**src/rtl/i2s_capture_pkg.sv**
```systemverilog
// ---------------------------------------------------------------------------
// i2s_capture_pkg
// Shared types and sizing helpers for the I2S-to-AXI-Stream capture path.
//   cap_state_t  : capture FSM states (IDLE, WAIT, SHIFT, PUSH)
//   data_width() : frame word width for a given channel count / kept bits
//   level_width(): width of a FIFO occupancy count (0..depth inclusive)
// ---------------------------------------------------------------------------
package i2s_capture_pkg;

   typedef enum logic [1:0] {
      ST_IDLE,
      ST_WAIT,
      ST_SHIFT,
      ST_PUSH
   } cap_state_t;

   // Default-configuration widths (8 channels x 16 bits, 16-deep FIFO).
   localparam int DEF_NUM_CH     = 8;
   localparam int DEF_OUT_W      = 16;
   localparam int DEF_FIFO_DEPTH = 16;
   localparam int DEF_DATA_W     = DEF_NUM_CH * DEF_OUT_W;
   localparam int DEF_LEVEL_W    = $clog2(DEF_FIFO_DEPTH) + 1;

   function automatic int data_width(input int num_ch, input int out_w);
      return num_ch * out_w;
   endfunction

   function automatic int level_width(input int depth);
      return $clog2(depth) + 1;
   endfunction

endpackage

```
**src/rtl/axis_frame_fifo.sv**
```systemverilog
// ---------------------------------------------------------------------------
// axis_frame_fifo
// Synchronous show-ahead FIFO. The head word is always visible on rdata
// (forced to zero while empty). A push into a full FIFO is accepted when a
// pop happens on the same edge.
// Ports:
//   clk, rst        : clock, asynchronous active-high reset
//   push, wdata     : write request and data
//   pop             : read request (ignored while empty)
//   rdata           : head word
//   full, empty     : status flags
//   level           : occupancy, 0..DEPTH
// ---------------------------------------------------------------------------
module axis_frame_fifo
   import i2s_capture_pkg::*;
#(
   parameter int WIDTH = 128,
   parameter int DEPTH = 16
) (
   input  logic                     clk,
   input  logic                     rst,
   input  logic                     push,
   input  logic [WIDTH-1:0]         wdata,
   input  logic                     pop,
   output logic [WIDTH-1:0]         rdata,
   output logic                     full,
   output logic                     empty,
   output logic [$clog2(DEPTH):0]   level
);

   localparam int AW = $clog2(DEPTH);
   localparam int LW = level_width(DEPTH);

   logic [WIDTH-1:0] mem [DEPTH];
   logic [AW-1:0]    wr_ptr;
   logic [AW-1:0]    rd_ptr;
   logic [LW-1:0]    count;
   logic             do_push;
   logic             do_pop;

   assign full    = (count == LW'(DEPTH));
   assign empty   = (count == '0);
   assign do_pop  = pop && !empty;
   // A pop on the same edge frees the slot the push needs.
   assign do_push = push && (!full || do_pop);

   // NOTE: sequential state uses non-blocking assignments so every flop
   // samples pre-edge values regardless of statement order.
   always_ff @(posedge clk or posedge rst) begin
      if (rst) begin
         wr_ptr <= '0;
         rd_ptr <= '0;
         count  <= '0;
      end else begin
         if (do_push) wr_ptr <= wr_ptr + 1'b1;
         if (do_pop)  rd_ptr <= rd_ptr + 1'b1;
         case ({do_push, do_pop})
            2'b10:   count <= count + 1'b1;
            2'b01:   count <= count - 1'b1;
            default: count <= count;
         endcase
      end
   end

   // NOTE: the storage array has no reset; only the pointers/count define
   // validity, and resetting the array would cost a reset net per bit.
   always_ff @(posedge clk) begin
      if (do_push) mem[wr_ptr] <= wdata;
   end

   assign rdata = empty ? '0 : mem[rd_ptr];
   assign level = count;

endmodule

```
**src/rtl/i2s_axis_capture.sv**
```systemverilog
// ---------------------------------------------------------------------------
// i2s_axis_capture
// Deserialises NUM_CH I2S data lines sharing one sck/ws pair, keeps the top
// OUT_W bits of the selected slot of every channel, packs them into one
// frame word, buffers frames and streams them out on AXI-Stream with tlast
// every PKT_LEN accepted beats.
// Ports:
//   sck, rst        : I2S bit clock, asynchronous active-high reset
//   start           : capture enable (level)
//   ws, sd          : I2S word select and NUM_CH serial data lines
//   S_AXIS_*        : AXI-Stream master towards the DMA (tdata ch0 in LSBs)
//   overflow_cnt    : saturating count of frames dropped on a full FIFO
//   frame_err       : sticky, a slot was cut short by a ws edge
//   fifo_level      : current FIFO occupancy
// ---------------------------------------------------------------------------
module i2s_axis_capture
   import i2s_capture_pkg::*;
#(
   parameter int NUM_CH     = 8,
   parameter int SLOT_W     = 32,
   parameter int OUT_W      = 16,
   parameter int RIGHT_SLOT = 0,
   parameter int FIFO_DEPTH = 16,
   parameter int PKT_LEN    = 256,
   parameter int CNT_W      = 16
) (
   input  logic                          sck,
   input  logic                          rst,
   input  logic                          start,
   input  logic                          ws,
   input  logic [NUM_CH-1:0]             sd,
   input  logic                          S_AXIS_tready,
   output logic [NUM_CH*OUT_W-1:0]       S_AXIS_tdata,
   output logic                          S_AXIS_tvalid,
   output logic                          S_AXIS_tlast,
   output logic [CNT_W-1:0]              overflow_cnt,
   output logic                          frame_err,
   output logic [$clog2(FIFO_DEPTH):0]   fifo_level
);

   localparam int   DATA_W    = data_width(NUM_CH, OUT_W);
   localparam int   BIT_W     = $clog2(SLOT_W + 1);
   localparam int   BEAT_W    = (PKT_LEN > 1) ? $clog2(PKT_LEN) : 1;
   localparam logic SEL       = (RIGHT_SLOT != 0);
   localparam logic [BIT_W-1:0]  LAST_BIT  = BIT_W'(SLOT_W - 1);
   localparam logic [BIT_W-1:0]  KEEP_BITS = BIT_W'(OUT_W);
   localparam logic [BEAT_W-1:0] LAST_BEAT = BEAT_W'(PKT_LEN - 1);

   cap_state_t        state;
   logic [BIT_W-1:0]  bit_cnt;
   logic              ws_d;
   logic [OUT_W-1:0]  shreg [NUM_CH];
   logic [DATA_W-1:0] frame_word;
   logic [BEAT_W-1:0] beat_cnt;

   logic slot_start;
   logic slot_end;
   logic push;
   logic pop;
   logic drop;
   logic fifo_full;
   logic fifo_empty;

   // ws entering the selected level opens a slot; leaving it closes one.
   assign slot_start = (ws_d != SEL) && (ws == SEL);
   assign slot_end   = (ws_d == SEL) && (ws != SEL);

   assign push = (state == ST_PUSH);
   assign pop  = S_AXIS_tvalid && S_AXIS_tready;
   assign drop = push && fifo_full && !pop;

   // Capture FSM. In I2S the ws edge that precedes the final bit of a slot
   // is normal; one seen earlier means the slot was cut short.
   always_ff @(posedge sck or posedge rst) begin
      if (rst) begin
         state        <= ST_IDLE;
         bit_cnt      <= '0;
         ws_d         <= 1'b0;
         frame_err    <= 1'b0;
         overflow_cnt <= '0;
      end else begin
         ws_d <= ws;
         unique case (state)
            ST_IDLE: begin
               if (start) state <= ST_WAIT;
            end
            ST_WAIT: begin
               if (!start) begin
                  state <= ST_IDLE;
               end else if (slot_start) begin
                  state   <= ST_SHIFT;
                  bit_cnt <= '0;
               end
            end
            ST_SHIFT: begin
               if (!start) begin
                  state <= ST_IDLE;
               end else if (slot_end && (bit_cnt != LAST_BIT)) begin
                  frame_err <= 1'b1;
                  state     <= ST_WAIT;
               end else begin
                  bit_cnt <= bit_cnt + 1'b1;
                  if (bit_cnt == LAST_BIT) state <= ST_PUSH;
               end
            end
            ST_PUSH: begin
               if (drop && (overflow_cnt != '1)) overflow_cnt <= overflow_cnt + 1'b1;
               state <= start ? ST_WAIT : ST_IDLE;
            end
            default: state <= ST_IDLE;
         endcase
      end
   end

   // Only the first OUT_W bits of a slot (its MSBs) are ever used, so the
   // per-channel register stops shifting once it holds them. Data-only
   // flops: a complete slot always overwrites every kept bit before PUSH.
   always_ff @(posedge sck) begin
      if ((state == ST_SHIFT) && (bit_cnt < KEEP_BITS)) begin
         for (int i = 0; i < NUM_CH; i++) begin
            shreg[i] <= (shreg[i] << 1) | OUT_W'(sd[i]);
         end
      end
   end

   // NOTE: every combinational output gets a default first so no path
   // through the block can leave it unassigned and infer a latch.
   always_comb begin
      frame_word = '0;
      for (int i = 0; i < NUM_CH; i++) begin
         frame_word[i*OUT_W +: OUT_W] = shreg[i];
      end
   end

   axis_frame_fifo #(
      .WIDTH (DATA_W),
      .DEPTH (FIFO_DEPTH)
   ) u_fifo (
      .clk   (sck),
      .rst   (rst),
      .push  (push),
      .wdata (frame_word),
      .pop   (pop),
      .rdata (S_AXIS_tdata),
      .full  (fifo_full),
      .empty (fifo_empty),
      .level (fifo_level)
   );

   assign S_AXIS_tvalid = !fifo_empty;

   // Counts accepted beats only, so dropped frames never shift packet
   // boundaries and tlast stays stable while the sink stalls.
   always_ff @(posedge sck or posedge rst) begin
      if (rst) begin
         beat_cnt <= '0;
      end else if (pop) begin
         beat_cnt <= (beat_cnt == LAST_BEAT) ? '0 : beat_cnt + 1'b1;
      end
   end

   assign S_AXIS_tlast = S_AXIS_tvalid && (beat_cnt == LAST_BEAT);

endmodule

```
**config.mk**
```make
export PLATFORM = ihp-sg13g2
export DESIGN_NAME = i2s_axis_capture
export DESIGN_NICKNAME = d
export VERILOG_FILES = /design/src/rtl/i2s_capture_pkg.sv /design/src/rtl/axis_frame_fifo.sv /design/src/rtl/i2s_axis_capture.sv
export SDC_FILE = /design/constraint.sdc
export NUM_CORES = 2
export LEC_CHECK = 0
export ABC_AREA = 1
export BUFFER_PORTS_ARGS = -buffer_cell sg13g2_buf_4
export CAP_MARGIN = 10
export CORE_UTILIZATION = 40
export DETAILED_ROUTE_END_ITERATION = 16
export PLACE_DENSITY = 0.66
export RECOVER_POWER = 100
export SLEW_MARGIN = 30
export SYNTH_ARGS = -nofsm -noshare
export SYNTH_HDL_FRONTEND = slang
export SYNTH_SLANG_ARGS = --single-unit
```
**constraint.sdc**
```tcl
create_clock -name sck -period 3.45 [get_ports sck]
set_clock_uncertainty 0.2 [all_clocks]
set_input_delay 0.1725 -clock sck [delete_from_list [all_inputs] [get_ports sck]]
set_output_delay 0.1725 -clock sck [all_outputs]
set_load 0.05 [all_outputs]
```
==> results.ini <==
[floorplan]
tapCellCount = 0
fp.coreArea_mm2 = 0.4609
die_y_um = 716.8
die_w_um = 716.8
io_pins = 165
die_area_mm2 = 0.5137
num_rows = 179
initial_utilization_pct = 40.34

[synthesis]
syn-mean-instance-area_um2 = 16.50
synth_cells = 11265
seq_area_frac_synth_pct = 58.58
ys.flop_type = dfrbpq_1
synth_area_mm2 = 0.1859
yosys_register_bits = 2223
ys_warn_count = 1
yosys.cell_types.count = 30
yosysTopAreaCellShare_pct = 58.58
yosysMostFrequentCell = nand2_1
synth.top_cells.by_count = nand2_1, dfrbpq_1, o21ai_1, nand3_1, nand2b_1
synth.top_cells.by_area = dfrbpq_1, o21ai_1, nand2_1, nand3_1, nand2b_1
yosysTopAreaCell = dfrbpq_1

[sta]
maxSlewHeadroom_pct = 70.45
setup_tns_ps = 0
fin_hold_ws_ps = 74.77
fanout_violations = 1
setup_viol = 0
min_period_ps = 3100
maxSlewViolCount = 0
rsz0062_at_grt = false
hold_viol_final = 0
max_freq_mhz = 322.6
post-route-period-util_pct = 89.84
tightest_slew_ps = 741.0

[layout]
area_growth_pct = 21.19
fin_util_pct = 48.89
fin_area_mm2 = 0.2253
nets = 14612
final_layout_size_suffix_gt1_share_pct = 4.098

[critical_path]
critPathKind = flop to flop
reg2regPathDepth = 12
worst-path-buf-inv = 5
cp_max_fo = 8
crit_arrival_ps = 3240
rr_startpoint = u_fifo.level[3]$_DFFE_PP0P_
max_stage_delay_ps = 520
startpoint_type = flop
crit_slowest_cell = nand2_1
cp_num_cells = 12
critPathCaptureType = flop
critPathTopFamily = simple AND/OR/NAND/NOR gates
reg2reg_slack_ps = 350
path_common_cell = buf_1
crit_required_ps = 3590
path_cells = inv_1, nand4_1, nand3b_1, inv_1, nor2_1, nand2_1, nor2_1, nand2_1, buf_1, buf_1, buf_1, o21ai_1
rr_endpoint = u_fifo.mem[1][27]$_DFFE_PP_

[clocking]
clk_pin_slew_ps = 20
cts_inserted_buffers = 359
cts_sinks = 2223
cts-root-buf = buf_16
insertion_delay_ps = 470
post-cts-setup-buffers = 0
cts_buffer_depth = 4
cts_tree = done
htreeDepth = 6

[placed_design]
port_buffers = 164
placed_cell_area_mm2 = 0.2080
dp_hpwl_mm = 308.2
gp_congestion = 0.4556

[routing]
avgRoutedWirePerCell_um = 28.06
first_pass_iters = 5
wl_mm = 410.9
antenna_left = 0
drt_iter0_drc = 4147
drcViolationCount = 0
viasPerCell = 5.768
vias = 84447

[hold_path]
worstHoldStart = beat_cnt[6]$_DFFE_PP0P_
min_delay_path_depth = 1
min_to = beat_cnt[6]$_DFFE_PP0P_
hold_path_class = flop to flop

[global_route]
grt_start_max_net_pins = 17
grt_pass1_vias = 85642
overflow = 0
grt.total_usage_pct = 9.971
grt_pass1_wl_mm = 616.9
antenna_found_initial = 5

[power_and_ir_drop]
p_leak_nw = 15930
p_per_area_mw_per_mm2 = 355.0
peakVddDrop_mv = 19.92

[run_status]
violations = fanout limit
status = finished, violations left

[run]
maxCapViolations = 0

area by class of cell:
cell class                      count  area (um^2)
Antenna cell                        1        5.443
Clock buffer                      401        18190
Clock inverter                      1        5.443
Fill cell                       26350       235500
Inverter                          176        963.4
Multi-Input combinational cell   7790        66760
Sequential cell                  2223       108900
Tie cell                         2176        15790
Timing Repair Buffer             1873        14700
kinds of logic after synthesis:
family / synth area share (%)
multiplexers: 0.06832
AND/OR/NAND/NOR: 21.51
flip-flops: 58.58
XOR/XNOR: 0.2108
AO/OA/AOI/OAI: 14.15
other: 0.003904
buffers and inverters: 5.482
layer usage:
layer	vias up	GRT usage [%]	routed length, um
Metal2	38664	23.07	208800
Metal1	44111	-	-
Metal4	19	0.1130	12040
Metal3	1653	17.14	189900
Metal5	-	0	107
worst register-to-register path, stage by stage, from the launching register on:
cell and delay, ps:
dfrbpq_1 210, inv_1 80, nand4_1 80, nand3b_1 90, inv_1 40, nor2_1 260
nand2_1 250, nor2_1 200, nand2_1 520, buf_1 390, buf_1 300, buf_1 210
o21ai_1 120
report_power, final:
part / switching (mW) / internal (mW) / total (mW)
Clock: 8.31 / 16.9 / 25.2
Sequential: 0.368 / 36.3 / 36.7
Combinational: 12.9 / 5.20 / 18.1
through the flow:
| step | total power [mW] | worst slack, ps | instances |
|---|---|---|---|
| after global routing | 83.09 | 3.010 | 14640 |
| after detailed placement | 55.71 | 533.7 | 14216 |
| after floorplan | 48.13 | 1471 | 13440 |
| after CTS | 80.83 | 23.25 | 14640 |
| final | 79.99 | 350.3 | 14641 |
| after global placement | 55.61 | 567.4 | 14216 |
registers in the layout, summed over array words and instances (netlist names):
name	flops
u_fifo.mem	2048
shreg	128
overflow_cnt	16
beat_cnt	8
bit_cnt	6
u_fifo.level	5
u_fifo.rd_ptr	4
u_fifo.wr_ptr	4
state	2
frame_err	1
ws_d	1
how the worst max path moves through the flow:
| stage | startpoint | to | slack [ps] |
|---|---|---|---|
| 6_report | u_fifo.level[3]$_DFFE_PP0P_ | u_fifo.mem[1][27]$_DFFE_PP_ | 350 |
| 5_1_grt | u_fifo.rd_ptr[2]$_DFFE_PP0P_ | S_AXIS_tdata[29] | 3 |
| 4_1_cts | u_fifo.rd_ptr[1]$_DFFE_PP0P_ | S_AXIS_tdata[89] | 20 |
| 3_5_place_dp | u_fifo.level[3]$_DFFE_PP0P_ | u_fifo.mem[15][92]$_DFFE_PP_ | 530 |
| 3_3_place_gp | u_fifo.level[3]$_DFFE_PP0P_ | u_fifo.mem[15][93]$_DFFE_PP_ | 570 |
| 2_1_floorplan | overflow_cnt[0]$_DFFE_PP0P_ | overflow_cnt[12]$_DFFE_PP0P_ | 1470 |
what timing repair did:
action                     4_1_cts  5_1_grt
hold buffers                    22        0
resized for setup                4       39
setup endpoints to repair        9       81
hold endpoints to repair        65        0
cell usage in the layout (no fill, tap or decap):
cell type / n
a221oi_1: 8
nand2_2: 11
nor2_1: 42
xnor2_1: 20
dfrbpq_2: 1
nand3b_1: 13
nand2_1: 2527
nor4_1: 6
xor2_1: 7
or2_1: 1
nand3_1: 1268
nand2b_1: 1004
o21ai_1: 2184
a21oi_2: 1
nor2_2: 3
buf_2: 121
nor3_1: 8
nand4_1: 6
a21oi_1: 450
mux2_1: 7
nor2b_1: 15
buf_4: 32
a21o_1: 8
tiehi: 2176
buf_1: 1669
inv_1: 174
buf_8: 27
dlygate4sd2_1: 2
buf_16: 401
dlygate4sd3_1: 22
a22oi_1: 201
antennanp: 1
dfrbpq_1: 2222
inv_2: 3
Power figures use the tool's default switching activity.
